## config.mk

```make
export PLATFORM = asap7
export DESIGN_NAME = axi_rd_arbiter_flat
export DESIGN_NICKNAME = d
export VERILOG_FILES = /design/src/rtl/axi_rd_arbiter_if.sv /design/src/rtl/axi_rd_arbiter.sv /design/src/flat_wrapper.sv
export SDC_FILE = /design/constraint.sdc
export NUM_CORES = 1
export LEC_CHECK = 0
export BUFFER_PORTS_ARGS = -buffer_cell BUFx2_ASAP7_75t_R
export CORE_AREA = 1 1 14.1 14.3
export CORNER = BC
export CTS_CLUSTER_SIZE = 16
export DETAILED_ROUTE_END_ITERATION = 7
export DIE_AREA = 0 0 15.1 15.3
export PLACE_DENSITY = 0.79
export SLEW_MARGIN = 10
export SYNTH_ARGS = -nofsm -noshare
export SYNTH_HDL_FRONTEND = slang
export SYNTH_SLANG_ARGS = --single-unit
```

## constraint.sdc

```tcl
# times in ps, capacitances in fF
create_clock -name clk -period 190 [get_ports clk]
set_clock_uncertainty 10 [all_clocks]
set_input_delay 38 -clock clk [delete_from_list [all_inputs] [get_ports clk]]
set_output_delay 38 -clock clk [all_outputs]
set_load 5 [all_outputs]
```

## src/rtl/axi_rd_arbiter_if.sv

```systemverilog
// AXI3 read-address / read-data channel bundle shared by the arbiter and the slave.
// Only single-beat reads are issued, so rlast/rid are carried but not interpreted.
interface axi_rd_arbiter_if #(
   parameter int ADDR_W = 32
);
   logic [3:0]        arid;
   logic [ADDR_W-1:0] araddr;
   logic [3:0]        arlen;
   logic [2:0]        arsize;
   logic [1:0]        arburst;
   logic [1:0]        arlock;
   logic [3:0]        arcache;
   logic [2:0]        arprot;
   logic              arvalid;
   logic              arready;
   logic [3:0]        rid;
   logic [31:0]       rdata;
   logic [1:0]        rresp;
   logic              rlast;
   logic              rvalid;
   logic              rready;

   modport master (
      output arid, araddr, arlen, arsize, arburst, arlock, arcache, arprot, arvalid,
      input  arready,
      input  rid, rdata, rresp, rlast, rvalid,
      output rready
   );

   modport slave (
      input  arid, araddr, arlen, arsize, arburst, arlock, arcache, arprot, arvalid,
      output arready,
      output rid, rdata, rresp, rlast, rvalid,
      input  rready
   );
endinterface

```

## src/rtl/axi_rd_arbiter.sv

```systemverilog
// Round-robin arbiter sharing one AXI3 read channel between instruction fetch (port 0)
// and data load (port 1); one single-beat read in flight at a time.
module axi_rd_arbiter #(
   parameter logic [3:0] ID_INST = 4'd0,
   parameter logic [3:0] ID_DATA = 4'd1,
   parameter int         ADDR_W  = 32
) (
   input  logic              clk,
   input  logic              resetn,

   input  logic              inst_req,
   input  logic [ADDR_W-1:0] inst_addr,
   input  logic [1:0]        inst_size,
   output logic              inst_addr_ok,
   output logic              inst_data_ok,
   output logic [31:0]       inst_rdata,

   input  logic              data_req,
   input  logic [ADDR_W-1:0] data_addr,
   input  logic [1:0]        data_size,
   output logic              data_addr_ok,
   output logic              data_data_ok,
   output logic [31:0]       data_rdata,

   output logic              rd_err,

   axi_rd_arbiter_if.master  axi
);

   typedef enum logic [1:0] {
      S_IDLE = 2'd0,
      S_AR   = 2'd1,
      S_R    = 2'd2
   } state_e;

   state_e            state_q, state_d;
   logic              grant_q, grant_d;          // 0 = inst, 1 = data
   logic              last_grant_q, last_grant_d;
   logic              arvalid_q, arvalid_d;
   logic [ADDR_W-1:0] araddr_q, araddr_d;
   logic [3:0]        arid_q, arid_d;
   logic [2:0]        arsize_q, arsize_d;
   logic              rready_q, rready_d;
   logic              inst_data_ok_q, inst_data_ok_d;
   logic              data_data_ok_q, data_data_ok_d;
   logic [31:0]       inst_rdata_q, inst_rdata_d;
   logic [31:0]       data_rdata_q, data_rdata_d;
   logic              rd_err_q, rd_err_d;

   logic              pick;
   logic              ar_hs;
   logic              r_hs;

   // Port 1 wins when it is the only requester, or when both request and port 0 went last.
   assign pick  = data_req && (!inst_req || !last_grant_q);
   assign ar_hs = arvalid_q && axi.arready;
   assign r_hs  = rready_q && axi.rvalid;

   always_comb begin
      // NOTE: every _d starts from its _q (or a pulse default) so no branch can infer a latch.
      state_d        = state_q;
      grant_d        = grant_q;
      last_grant_d   = last_grant_q;
      arvalid_d      = arvalid_q;
      araddr_d       = araddr_q;
      arid_d         = arid_q;
      arsize_d       = arsize_q;
      rready_d       = rready_q;
      inst_data_ok_d = 1'b0;
      data_data_ok_d = 1'b0;
      inst_rdata_d   = inst_rdata_q;
      data_rdata_d   = data_rdata_q;
      rd_err_d       = rd_err_q;

      unique case (state_q)
         S_IDLE: begin
            if (inst_req || data_req) begin
               grant_d      = pick;
               last_grant_d = pick;
               araddr_d     = pick ? data_addr : inst_addr;
               arsize_d     = {1'b0, (pick ? data_size : inst_size)};
               arid_d       = pick ? ID_DATA : ID_INST;
               arvalid_d    = 1'b1;
               state_d      = S_AR;
            end
         end
         S_AR: begin
            // arvalid only drops on the handshake; address fields stay frozen until then.
            if (ar_hs) begin
               arvalid_d = 1'b0;
               rready_d  = 1'b1;
               state_d   = S_R;
            end
         end
         S_R: begin
            if (r_hs) begin
               rready_d = 1'b0;
               state_d  = S_IDLE;
               if (grant_q) begin
                  data_rdata_d   = axi.rdata;
                  data_data_ok_d = 1'b1;
               end else begin
                  inst_rdata_d   = axi.rdata;
                  inst_data_ok_d = 1'b1;
               end
               if (axi.rresp != 2'b00) begin
                  rd_err_d = 1'b1;
               end
            end
         end
         default: begin
            state_d = S_IDLE;
         end
      endcase
   end

   // NOTE: sequential state uses non-blocking assignments so every flop samples pre-edge values.
   always_ff @(posedge clk or negedge resetn) begin
      if (!resetn) begin
         state_q        <= S_IDLE;
         grant_q        <= 1'b0;
         last_grant_q   <= 1'b1;
         arvalid_q      <= 1'b0;
         araddr_q       <= '0;
         arid_q         <= 4'd0;
         arsize_q       <= 3'd0;
         rready_q       <= 1'b0;
         inst_data_ok_q <= 1'b0;
         data_data_ok_q <= 1'b0;
         inst_rdata_q   <= 32'd0;
         data_rdata_q   <= 32'd0;
         rd_err_q       <= 1'b0;
      end else begin
         state_q        <= state_d;
         grant_q        <= grant_d;
         last_grant_q   <= last_grant_d;
         arvalid_q      <= arvalid_d;
         araddr_q       <= araddr_d;
         arid_q         <= arid_d;
         arsize_q       <= arsize_d;
         rready_q       <= rready_d;
         inst_data_ok_q <= inst_data_ok_d;
         data_data_ok_q <= data_data_ok_d;
         inst_rdata_q   <= inst_rdata_d;
         data_rdata_q   <= data_rdata_d;
         rd_err_q       <= rd_err_d;
      end
   end

   // Address acceptance is visible in the handshake cycle itself, hence combinational.
   assign inst_addr_ok = ar_hs && !grant_q;
   assign data_addr_ok = ar_hs &&  grant_q;
   assign inst_data_ok = inst_data_ok_q;
   assign data_data_ok = data_data_ok_q;
   assign inst_rdata   = inst_rdata_q;
   assign data_rdata   = data_rdata_q;
   assign rd_err       = rd_err_q;

   assign axi.arid    = arid_q;
   assign axi.araddr  = araddr_q;
   assign axi.arlen   = 4'd0;
   assign axi.arsize  = arsize_q;
   assign axi.arburst = 2'b01;
   assign axi.arlock  = 2'b00;
   assign axi.arcache = 4'd0;
   assign axi.arprot  = 3'd0;
   assign axi.arvalid = arvalid_q;
   assign axi.rready  = rready_q;

   // Single-beat reads routed by the registered grant, so rid and rlast carry no information.
   logic unused_r;
   assign unused_r = ^{axi.rid, axi.rlast};

endmodule
```

## src/flat_wrapper.sv

```systemverilog
// flat-port wrapper written by rule: the top's interface ports become plain ports
module axi_rd_arbiter_flat 
#(
   parameter logic [3:0] ID_INST = 4'd0,
   parameter logic [3:0] ID_DATA = 4'd1,
   parameter int         ADDR_W  = 32
)
  (clk, resetn, inst_req, inst_addr, inst_size, inst_addr_ok, inst_data_ok, inst_rdata, data_req, data_addr, data_size, data_addr_ok, data_data_ok, data_rdata, rd_err, axi_arid, axi_araddr, axi_arlen, axi_arsize, axi_arburst, axi_arlock, axi_arcache, axi_arprot, axi_arvalid, axi_arready, axi_rid, axi_rdata, axi_rresp, axi_rlast, axi_rvalid, axi_rready);
  axi_rd_arbiter_if #(.ADDR_W(ADDR_W)) axi_i ();
  input  logic clk;
  input  logic resetn;
  input  logic inst_req;
  input  logic [ADDR_W-1:0] inst_addr;
  input  logic [1:0] inst_size;
  output logic inst_addr_ok;
  output logic inst_data_ok;
  output logic [31:0] inst_rdata;
  input  logic data_req;
  input  logic [ADDR_W-1:0] data_addr;
  input  logic [1:0] data_size;
  output logic data_addr_ok;
  output logic data_data_ok;
  output logic [31:0] data_rdata;
  output logic rd_err;
  output wire logic [$bits(axi_i.arid)-1:0] axi_arid;
  output wire logic [$bits(axi_i.araddr)-1:0] axi_araddr;
  output wire logic [$bits(axi_i.arlen)-1:0] axi_arlen;
  output wire logic [$bits(axi_i.arsize)-1:0] axi_arsize;
  output wire logic [$bits(axi_i.arburst)-1:0] axi_arburst;
  output wire logic [$bits(axi_i.arlock)-1:0] axi_arlock;
  output wire logic [$bits(axi_i.arcache)-1:0] axi_arcache;
  output wire logic [$bits(axi_i.arprot)-1:0] axi_arprot;
  output wire logic [$bits(axi_i.arvalid)-1:0] axi_arvalid;
  input wire logic [$bits(axi_i.arready)-1:0] axi_arready;
  input wire logic [$bits(axi_i.rid)-1:0] axi_rid;
  input wire logic [$bits(axi_i.rdata)-1:0] axi_rdata;
  input wire logic [$bits(axi_i.rresp)-1:0] axi_rresp;
  input wire logic [$bits(axi_i.rlast)-1:0] axi_rlast;
  input wire logic [$bits(axi_i.rvalid)-1:0] axi_rvalid;
  output wire logic [$bits(axi_i.rready)-1:0] axi_rready;
  assign axi_arid = axi_i.arid;
  assign axi_araddr = axi_i.araddr;
  assign axi_arlen = axi_i.arlen;
  assign axi_arsize = axi_i.arsize;
  assign axi_arburst = axi_i.arburst;
  assign axi_arlock = axi_i.arlock;
  assign axi_arcache = axi_i.arcache;
  assign axi_arprot = axi_i.arprot;
  assign axi_arvalid = axi_i.arvalid;
  assign axi_i.arready = axi_arready;
  assign axi_i.rid = axi_rid;
  assign axi_i.rdata = axi_rdata;
  assign axi_i.rresp = axi_rresp;
  assign axi_i.rlast = axi_rlast;
  assign axi_i.rvalid = axi_rvalid;
  assign axi_rready = axi_i.rready;
  axi_rd_arbiter #(.ID_INST(ID_INST), .ID_DATA(ID_DATA), .ADDR_W(ADDR_W)) u_core (.clk(clk), .resetn(resetn), .inst_req(inst_req), .inst_addr(inst_addr), .inst_size(inst_size), .inst_addr_ok(inst_addr_ok), .inst_data_ok(inst_data_ok), .inst_rdata(inst_rdata), .data_req(data_req), .data_addr(data_addr), .data_size(data_size), .data_addr_ok(data_addr_ok), .data_data_ok(data_data_ok), .data_rdata(data_rdata), .rd_err(rd_err), .axi(axi_i));
endmodule
```

# ---- Yosys cells after proc, flatten, opt, wreduce, memory -nomap -nowiden
# Index checks and enable logic that the tools add are counted.
dict set report op_classes {
  n_bitwise 1
  n_mux 19
  n_reduce_logical 21
  eq_ne 5
}
# operator count
set op_table {}
lappend op_table {{32-bit 2-to-1 mux} 1}
lappend op_table {{3-bit AND reduction} 6}
lappend op_table {{1-bit 2-to-1 mux} 11}
lappend op_table {{2-bit 2-to-1 mux} 4}
lappend op_table {{2-bit by 1-bit inequality test with 1-bit output, second input constant} 3}
lappend op_table {{2-bit case mux with 3 select lines} 1}
lappend op_table {{2-bit nonzero test} 3}
lappend op_table {{1-bit logical AND} 5}
lappend op_table {{1-bit case mux with 2 select lines} 2}
lappend op_table {{1-bit zero test} 3}
lappend op_table {{2-bit by 1-bit == test with 1-bit output, second input constant} 1}
lappend op_table {{2-bit == test, second input constant} 1}
lappend op_table {{2-bit zero test} 1}
lappend op_table {{1-bit logical OR} 2}
lappend op_table {{2-bit AND reduction} 1}
lappend op_table {{1-bit NOT} 1}
dict set report word_totals {
  input_bits 113
  register_bits 111
  word_cells 59
}

# ---- Longest topological paths before layout
# Gate-level depths: netlist of the first run.
dict set report depth {
  depth_word 4
  mapped_depth 6
  depth_no_buf 4
}

# ---- Worst setup path after synthesis of the first run
# No wires, ideal clock.
dict set report synth_timing {
  kind {reg2reg}
  start {register u_core.state_q[0]}
  end {register u_core.data_rdata_q[10], in the netlist u_core.data_rdata[10]}
  n_path_buf 1
  synth_period_minus_slack_ps 182.2
  slack_ps 7.8
  t_arrival_ps 157.6
  stages_incl_launch_ff 6
  path_cell_list {DFFASRHQNx1 > INVx2 > OR5x2 > INVx3 > BUFx3 > AO21x2}
}
dict set report synth_via {
  elab_chain_len 2
}
# element line_no
set synth_rtl {}
lappend synth_rtl {{start, declared} axi_rd_arbiter.sv:36} ;# state_e state_q, state_d;
lappend synth_rtl {{start signal, assigned} axi_rd_arbiter.sv:134} ;# state_q <= state_d;
lappend synth_rtl {{2-bit == test} axi_rd_arbiter.sv:75} ;# unique case (state_q)
lappend synth_rtl {{3-bit AND reduction (no line)} -}
lappend synth_rtl {{end signal, assigned} axi_rd_arbiter.sv:145} ;# data_rdata_q <= data_rdata_d;
lappend synth_rtl {{end, declared} axi_rd_arbiter.sv:47} ;# logic [31:0] data_rdata_q, data_rdata_d;
# Every way passes these cells.
# A chain may end at the register's enable or synchronous reset.

==> reports/qor.txt, run 1 <==
depth of the most critical reg-to-reg path -> 6
Int Pwr -> 2860 uW
Core Area -> 169 sq um
Synth Area per Inst -> 0.146 sq um
Reg clk slew, reported paths -> 26 ps
WP data required -> 142 ps
Gate Count Post-Synth -> 521
port bufs -> 213
Clk pwr share -> 0.088
CP delay by family, top -> flip-flops
pwr/cell area -> 45600 nW/um^2
Worst-Margin Slew -> 63.1 ps
final total power -> 4990 uW
Hold WC Path Type -> in -> reg
top sig layer -> M5
largest area contributor in the netlist -> DFFASRHQNx1
Synth top cells by count -> INVx1, DFFASRHQNx1, AND2x2, AO21x2, NAND2x1
Final min period -> 197 ps
RSZ-0062 raised after global routing -> true
critical path's most frequent cell -> BUFx3
CTS Sinks -> 107
count leader, synth -> INVx1
#FFs+latches synth -> 107
Num CTS Buffers -> 9
gpl congestion -> 0.574
Max Freq -> 5090 MHz
fin crit share -> 1.03
final-report max-slew violation count -> 0
final wirelength -> 1900 um
DRT iter0 DRCs -> 140
Routed M2 length -> 615 um
Reg power frac -> 0.328
CTS root buf -> BUFx4
Lkg Pwr -> 0.0535 uW
worst skew pair latency -> 49 ps
Post-Syn Area -> 76.0 sq um
first-pass GRT wire length -> 2970 um
Seq/Total Area, Yosys -> 0.533
xor-xnor portion of the synthesized cell area -> 0
net count of the finished layout -> 1078
final setup fails -> 2
WP data arrival -> 149 ps
main combinational cell family by area after synthesis -> compound AO/OA/AOI/OAI gates
Critical Path Stages -> 3
WHS Path Cells -> 3
setup_tns -> -10.5 ps
worst relative slew slack -> 0.803
Initial Util -> 0.449
fraction of layout cells with a size suffix above 1 -> 0.524
Crit path buffers/inverters -> 2
vias after detailed routing -> 6340
Simple-Gate Fraction of Synth Area -> 0.130
switching power -> 2130 uW
failing checks -> negative setup slack
Tot GR Track Use -> 0.0992
CTS tree -> done
post-DP HPWL -> 1330 um
cells along the critical path -> BUFx3 -> AND3x1 -> BUFx3
Synth top area share -> 0.533
Post-DRT Antenna Nets -> 0
routed vias/inst -> 5.95
Remaining DRCs -> 0
switch share -> 0.427
endpoint class of the critical path -> output pin
die width -> 15.1 um
Synth async-reset ratio -> 1.00
WL M3 -> 869 um
status -> finished with violations
post-synthesis cell type count -> 25
detailed-router iteration count before antenna repair -> 3
clock buffer depth -> 2
Gate power share -> 0.584
Rows -> 48
DR WL/cell -> 1.78 um
CP Class -> reg -> out
dominant synthesized flop cell -> DFFASRHQNx1
top post-synthesis cells by area -> DFFASRHQNx1, AO21x2, AND2x2
CTS HTree Levels -> 3
GRT overflow -> 0
startpoint types -> flip-flop
routed wl M4 -> 322 um
CP max stage delay -> 48 ps
crit path max fanout -> 2
final worst slack -> -6.56 ps
Synth Warn # -> 1
Layout area overhead -> 44.0%
adder-cell share of the synthesized area -> 0
vias in the first global route -> 6085
Peak supply drop -> 0.0101 V
# diodes -> 0
Max-cap violations -> 0
die area -> 231 sq um
largest net degree at the start of global routing -> 56
final hold viol count -> 0
I/O pins -> 238
die height -> 15.3 um
critical path's slowest cell -> DFFASRHQNx1
hold slack final -> 1.65 ps
post-synthesis compound-gate area fraction -> 0.216
[power by group through the flow]
| stage | Sequential [uW] | Clock [uW] | Combinational [uW] |
|---|---|---|---|
| finish | 1640 | 437 | 2910 |
| detailed placement | 1670 | 0 | 2770 |
| global route | 1660 | 463 | 3030 |
| global placement | 1660 | 0 | 2750 |
| CTS | 1640 | 442 | 2860 |
| floorplan | 1640 | 0 | 2100 |
[cell families (layout without fill, tap and decap cells)]
family | count (synthesis) | after routing
other cells | 2 | 126
compound gates | 141 | 141
flops | 107 | 107
buf+inv | 159 | 484
simple gates | 112 | 112
[worst paths after layout]
path / slack [ps] / startpoint / endpoint
min in group asynchronous: 13 / resetn / u_core.last_grant_q
hold reg to reg: 29 / u_core.axi.araddr[3] / u_core.axi.araddr[3]
setup reg to reg: 1 / u_core.state_q[1] / u_core.axi.araddr[23]
hold / removal: 2 / axi_rdata[24] / u_core.data_rdata[24]
max in group asynchronous: 106 / resetn / u_core.axi.araddr[2]
setup / recovery: -7 / u_core.axi.arid[0] / inst_addr_ok
[worst min-delay path: stages]
cell    delay, ps
BUFx2          10
BUFx2          13
AO21x2         16
[state kept, by name, summed over array words and instances (netlist names)]
register / count
u_core.state_q: 2
u_core.axi.rready: 1
u_core.rd_err: 1
u_core.inst_rdata: 32
u_core.last_grant_q: 1
u_core.inst_data_ok: 1
u_core.axi.arid: 1
u_core.data_rdata: 32
u_core.axi.arvalid: 1
u_core.data_data_ok: 1
u_core.axi.araddr: 32
u_core.axi.arsize: 2
[timing repair]
action | 4_1_cts | 5_1_grt
pin swaps | 1 | 0
endpoints found under the setup margin | 3 | 14
gates cloned | 0 | 1
hold buffers | 109 | 2
resized for setup | 2 | 7
setup buffers | 2 | 4
hold endpoints to repair | 110 | 4
[per-layer routing]
metal | GRT usage | up-vias
M1 | - | 2359
M2 | 0.212 | 3333
M3 | 0.190 | 541
M4 | 0.0551 | 107
M5 | 0.0330 | 0
M6 | 0 | 0
M7 | 0 | -
[placed cells by master, fill, tap and decap left out, types with 3 or more instances in the layout]
cell type and instances:
TIELOx1 18, BUFx2 323, TIEHIx1 108, BUFx3 18, OA21x2 3, BUFx6f 13, OR2x2 3, BUFx4 10
INVx3 3, AO21x1 4, OAI21x1 4, AOI21x1 34, AND2x2 63, AND3x1 4, AOI22x1 34, AO21x2 60
DFFASRHQNx1 107, NAND2x1 35, INVx1 108
[final cells by class]
class,instances,area [sq um]
sequential,107,40.6
tie,126,5.51
tap,96,2.80
inverter,112,4.99
multi-input combinational,253,26.3
fill,819,59.9
timing repair buffer,356,27.8
clock buffer,11,1.06
clock inverter,5,0.452
[per-stage QoR]
stage / cell area, sq um / util / worst slack, ps / std cells
after floorplan: 81.5 / - / 7.78 / 645
after global placement: 99.1 / 0.585 / 8.19 / 933
after detailed placement: 99.1 / 0.585 / 8.80 / 933
after CTS: 109 / 0.642 / -8.74 / 1059
after global routing: 109 / 0.647 / -11.6 / 1066
final: 109 / 0.647 / -6.56 / 1066
No activity file was read; power rests on OpenSTA's default activity.
==> run 2: changes to the inputs <==
--- a/config.mk
+++ b/config.mk
@@ -13,2 +13,3 @@
 export DIE_AREA = 0 0 15.1 15.3
+export MAX_ROUTING_LAYER = M5
 export PLACE_DENSITY = 0.79
==> constraint.sdc (replaced) <==
# times in ps, capacitances in fF
create_clock -name clk -period 190 [get_ports clk]
set_clock_uncertainty 10 [all_clocks]
set_input_delay 9.5 -clock clk [delete_from_list [all_inputs] [get_ports clk]]
set_output_delay 9.5 -clock clk [all_outputs]
set_load 5 [all_outputs]
==> run 2 against run 1 <==
Effect of this change: the flow still finishes with violations (negative setup slack); hold slack hardly changed; register-to-register slack worse by 7 ps; core utilization increased by 13 points; cell count rose by 29%; critical path depth grew 3; global-route usage is 4.0 points higher; setup slack better by 0.32 ps; combinational power is 7.2% higher; highest routed layer unchanged.
==> reports/qor.txt, run 2 (synthesis results as in run 1) <==
die height -> 15.3 um (unchanged)
final worst slack -> -6.24 ps (was -6.56 ps)
Reg clk slew, reported paths -> 25 ps (was 26 ps)
CTS root buf -> BUFx4 (unchanged)
cells along the critical path -> BUFx3 -> AND2x2 -> OAI21x1 -> BUFx4f -> AOI21x1 -> AOI22x1 (was BUFx3 -> AND3x1 -> BUFx3)
most common cell after layout, fill and taps aside -> BUFx2 (unchanged)
final wirelength -> 2690 um (was 1900 um)
fraction of layout cells with a size suffix above 1 -> 0.638 (was 0.524)
worst skew pair latency -> 51 ps (was 49 ps)
# diodes -> 0 (unchanged)
CP max stage delay -> 49 ps (was 48 ps)
CTS tree -> done (unchanged)
post-DP HPWL -> 1350 um (was 1330 um)
WL M3 -> 1390 um (was 869 um)
dpl cells -> 933 (unchanged)
CP Class -> reg -> reg (was reg -> out)
final total power -> 5250 uW (was 4990 uW)
Reg area -> 40.6 sq um (unchanged)
dpl ws -> 5.20 ps (was 8.80 ps)
I/O pins -> 238 (unchanged)
Rows -> 48 (unchanged)
pwr/cell area -> 39900 nW/um^2 (was 45600 nW/um^2)
Layout area overhead -> 73.3% (was 44.0%)
worst relative slew slack -> 0.762 (was 0.803)
Num CTS Buffers -> 9 (unchanged)
Core Area -> 169 sq um (unchanged)
CTS Sinks -> 107 (unchanged)
final-report max-slew violation count -> 0 (unchanged)
endpoint class of the critical path -> flip-flop (was output pin)
commonest non-fill, non-tap cells in the layout -> BUFx2, INVx1, TIEHIx1 (unchanged)
hold slack final -> 1.69 ps (was 1.65 ps)
fin crit share -> 1.03 (about the same)
# fillers -> 629 (was 819)
first-pass GRT wire length -> 3160 um (was 2970 um)
die area -> 231 sq um (unchanged)
startpoint types -> flip-flop (unchanged)
Final min period -> 196 ps (was 197 ps)
Critical Path Stages -> 6 (was 3)
Max-cap violations -> 0 (unchanged)
WHS Path Cells -> 5 (was 3)
GRT overflow -> 0 (unchanged)
net count of the finished layout -> 1385 (was 1078)
die width -> 15.1 um (unchanged)
final setup fails -> 17 (was 2)
largest net degree at the start of global routing -> 25 (was 56)
gpl congestion -> 0.616 (was 0.574)
Initial Util -> 0.449 (unchanged)
crit path max fanout -> 15 (was 2)
Tot GR Track Use -> 0.139 (was 0.0992)
failing checks -> negative setup slack (unchanged)
Post-DRT Antenna Nets -> 0 (unchanged)
DR WL/cell -> 1.96 um (was 1.78 um)
WP data arrival -> 230 ps (was 149 ps)
depth of the most critical reg-to-reg path -> 6 (unchanged)
DRT iter0 DRCs -> 166 (was 140)
status -> finished with violations (unchanged)
routed wl M4 -> 339 um (was 322 um)
final core utilization -> 0.778 (was 0.647)
routed vias/inst -> 5.95 (about the same)
port bufs -> 213 (unchanged)
Routed M2 length -> 828 um (was 615 um)
vias in the first global route -> 6533 (was 6085)
clock buffer depth -> 2 (unchanged)
detailed-router iteration count before antenna repair -> 4 (was 3)
RSZ-0062 raised after global routing -> true (unchanged)
multi-input logic area -> 26.3 sq um (unchanged)
CTS HTree Levels -> 3 (unchanged)
final hold viol count -> 0 (unchanged)
Worst-Margin Slew -> 76.0 ps (was 63.1 ps)
CP delay by family, top -> compound AO/OA/AOI/OAI gates (was flip-flops)
Peak supply drop -> 0.0103 V (was 0.0101 V)
Lkg Pwr -> 0.0664 uW (was 0.0535 uW)
Remaining DRCs -> 0 (unchanged)
Final Non-Filler Cells -> 1373 (was 1066)
critical path's slowest cell -> DFFASRHQNx1 (unchanged)
Max Freq -> 5100 MHz (was 5090 MHz)
Crit path buffers/inverters -> 2 (unchanged)
Hold WC Path Type -> in -> reg (unchanged)
vias after detailed routing -> 8170 (was 6340)
WP data required -> 224 ps (was 142 ps)
-- run 2: path summary, 6_finish.rpt --
kind | start | endpoint | slack (ps)
worst min register to register | u_core.axi.araddr[3] | u_core.axi.araddr[3] | 29
worst max register to register | u_core.state_q[0] | u_core.axi.araddr[24] | -6
worst max-delay path | u_core.state_q[0] | u_core.axi.araddr[24] | -6
worst min-delay path | axi_rdata[29] | u_core.inst_rdata[29] | 2
max in group asynchronous | resetn | u_core.last_grant_q | 107
min in group asynchronous | resetn | u_core.axi.araddr[22] | 4
-- run 2: worst reg2reg max path: cells and delay by family (launching register included) --
kind,cells,stage delay [ps]
AO/OA/AOI/OAI,3,59
flip-flops,1,49
AND/OR/NAND/NOR,1,18
buffers and inverters,2,52
-- run 2: timing repair --
action / in CTS / in global routing
setup endpoints to repair: 0 / 13
endpoints found under the hold margin: 128 / 65
setup buffers: 0 / 2
hold buffers: 192 / 229
gates resized for setup: 0 / 3
-- run 2: metrics by stage --
step	cell area [sq um]	TNS [ps]
2_1_floorplan	81.5	0
3_3_place_gp	98.6	0
3_5_place_dp	98.6	0
4_1_cts	115	0
5_1_grt	132	-93.0
6_report	132	-34.4
-- run 2: power by group --
group          switching, uW  leakage [uW]  internal (uW)
Sequential               232        0.0124           1430
Clock                    313       0.00128            163
Combinational           1740        0.0527           1380
-- run 2: layout make-up --
type | instances | share of cell area
repair buffers | 663 | 0.376
multi-input cells | 253 | 0.200
tie cells | 126 | 0.0418
clock buffers | 10 | 0.00830
clock inverters | 6 | 0.00752
inverters | 112 | 0.0378
flip-flops and latches | 107 | 0.308
well taps | 96 | 0.0212
-- run 2: metal layers --
metal	track usage	part of all wire
M5	0.0352	0.047
M6	-	0
M2	0.217	0.31
M4	0.0506	0.13
M7	-	0
M3	0.220	0.52
==> run 3: changes to the inputs <==
==> constraint.sdc (replaced) <==
# times in ps, capacitances in fF
create_clock -name clk -period 190 [get_ports clk]
set_clock_uncertainty 10 [all_clocks]
set_input_delay 57 -clock clk [delete_from_list [all_inputs] [get_ports clk]]
set_output_delay 57 -clock clk [all_outputs]
set_load 5 [all_outputs]
==> run 3 against run 2 <==
Effect of this change: the run still ends with negative setup slack unresolved; hold slack better by 4.7 ps; cell count down 25%; clock-buffer cell count unchanged; critical path type is now reg -> out; highest routed layer unchanged; final area down 17%; power up 5.3%; routed wire length down 32%; sequential power down 3%.
==> reports/qor.txt, run 3 (synthesis results as in run 1) <==
status -> finished with violations (unchanged)
failing checks -> negative setup slack (unchanged)
setup_tns -> -149 ps (was -34.4 ps)
vias in the first global route -> 5663 (was 6533)
detailed-router iteration count before antenna repair -> 3 (was 4)
CTS tree -> done (unchanged)
commonest non-fill, non-tap cells in the layout -> BUFx3, TIEHIx1, BUFx2 (was BUFx2, INVx1, TIEHIx1)
# fillers -> 813 (was 629)
die area -> 231 sq um (unchanged)
Finished Cell Area -> 110 sq um (was 132 sq um)
GR Util M2 -> 0.203 (was 0.217)
CTS Sinks -> 107 (unchanged)
WP data required -> 123 ps (was 224 ps)
dpl cells -> 937 (was 933)
fraction of layout cells with a size suffix above 1 -> 0.503 (was 0.638)
Initial Util -> 0.449 (unchanged)
endpoint class of the critical path -> output pin (was flip-flop)
final total power -> 5530 uW (was 5250 uW)
Max Freq -> 4570 MHz (was 5100 MHz)
Peak supply drop -> 0.0107 V (was 0.0103 V)
RSZ-0062 raised after global routing -> true (unchanged)
Rows -> 48 (unchanged)
gpl congestion -> 0.628 (was 0.616)
placed cell area -> 99.5 sq um (was 98.6 sq um)
Max-cap violations -> 0 (unchanged)
Final Non-Filler Cells -> 1023 (was 1373)
final hold viol count -> 0 (unchanged)
Reg area -> 40.6 sq um (unchanged)
startpoint types -> flip-flop (unchanged)
largest net degree at the start of global routing -> 31 (was 25)
clock buffer depth -> 2 (unchanged)
final wirelength -> 1830 um (was 2690 um)
GRT overflow -> 0 (unchanged)
# diodes -> 0 (unchanged)
die width -> 15.1 um (unchanged)
most common cell after layout, fill and taps aside -> BUFx3 (was BUFx2)
Hold WC Path Type -> in -> reg (unchanged)
DR WL/cell -> 1.79 um (was 1.96 um)
M4 global-route usage -> 0.0518 (was 0.0506)
port bufs -> 213 (unchanged)
worst skew pair latency -> 51 ps (about the same)
final setup fails -> 39 (was 17)
GR peak layer -> M2 (was M3)
Final min period -> 219 ps (was 196 ps)
Core Area -> 169 sq um (unchanged)
CP Class -> reg -> out (was reg -> reg)
fin crit share -> 1.15 (was 1.03)
crit path max fanout -> 2 (was 15)
Post-DRT Antenna Nets -> 0 (unchanged)
Num CTS Buffers -> 9 (unchanged)
Remaining DRCs -> 0 (unchanged)
net count of the finished layout -> 1035 (was 1385)
Lkg Pwr -> 0.0562 uW (was 0.0664 uW)
Reg clk slew, reported paths -> 26 ps (was 25 ps)
multi-input logic area -> 26.3 sq um (unchanged)
die height -> 15.3 um (unchanged)
WP data arrival -> 152 ps (was 230 ps)
vias after detailed routing -> 6019 (was 8170)
Tot GR Track Use -> 0.123 (was 0.139)
routed vias/inst -> 5.88 (was 5.95)
DRT iter0 DRCs -> 103 (was 166)
I/O pins -> 238 (unchanged)
final worst slack -> -28.6 ps (was -6.24 ps)
worst relative slew slack -> 0.848 (was 0.762)
CTS HTree Levels -> 3 (unchanged)
Layout area overhead -> 44.5% (was 73.3%)
post-DP HPWL -> 1370 um (was 1350 um)
Worst-Margin Slew -> 48.6 ps (was 76.0 ps)
M3 Use GR -> 0.176 (was 0.220)
FF-to-FF setup slack -> 0.1 ps (was -6 ps)
CTS root buf -> BUFx4 (unchanged)
first-pass GRT wire length -> 2790 um (was 3160 um)
final-report max-slew violation count -> 0 (unchanged)
pwr/cell area -> 50300 nW/um^2 (was 39900 nW/um^2)
[run 3: final timing paths]
kind,from,to,cells after the start
setup / recovery,u_core.axi.arid[0],inst_addr_ok,3
setup reg to reg,u_core.axi.rready,u_core.data_rdata[18],5
hold / removal,axi_rresp[1],u_core.rd_err,3
hold reg to reg,u_core.rd_err,u_core.rd_err,2
max in group asynchronous,resetn,u_core.axi.araddr[0],3
min in group asynchronous,resetn,u_core.data_rdata[30],2
[run 3: layer usage]
metal	routed length [um]	up-vias
M7	0	-
M6	0	0
M1	-	2273
M4	283	107
M2	609	3149
M5	99	0
M3	836	490
[run 3: what timing repair did]
item / in CTS / in global routing
hold buffers: 1 / 0
gates cloned: 0 / 2
gates resized for setup: 100 / 16
setup buffers: 35 / 33
setup endpoints to repair: 101 / 134
endpoints found under the hold margin: 5 / 0
pin swaps: 1 / 10
[run 3: final cells by class]
class	count	share of cell area
clock buffer	10	0.0105
timing repair buffer	313	0.250
inverter	112	0.0455
multi-input combinational	253	0.239
tap	96	0.0255
sequential	107	0.369
tie	126	0.0502
clock inverter	6	0.00982
[run 3: critical path, cell delays in order (launching register included)]
cell and delay (ps):
DFFASRHQNx1 49, BUFx3 17, AND3x1 17, BUFx3 17
[run 3: where the power goes]
part / total (uW) / internal (uW) / switching [uW]
logic: 3420 / 1700 / 1730
registers: 1610 / 1430 / 184
clock network: 496 / 179 / 317
total: 5530 / 3300 / 2230
[run 3: per-stage QoR]
step | setup slack [ps] | hold WS [ps] | util
3_5_place_dp | -11.8 | 27.7 | 0.587
3_3_place_gp | -10.9 | 27.3 | 0.587
2_1_floorplan | 0.118 | 21.2 | -
6_report | -28.6 | 6.35 | 0.649
4_1_cts | -28.9 | 5.14 | 0.627
5_1_grt | -33.3 | 3.73 | 0.649
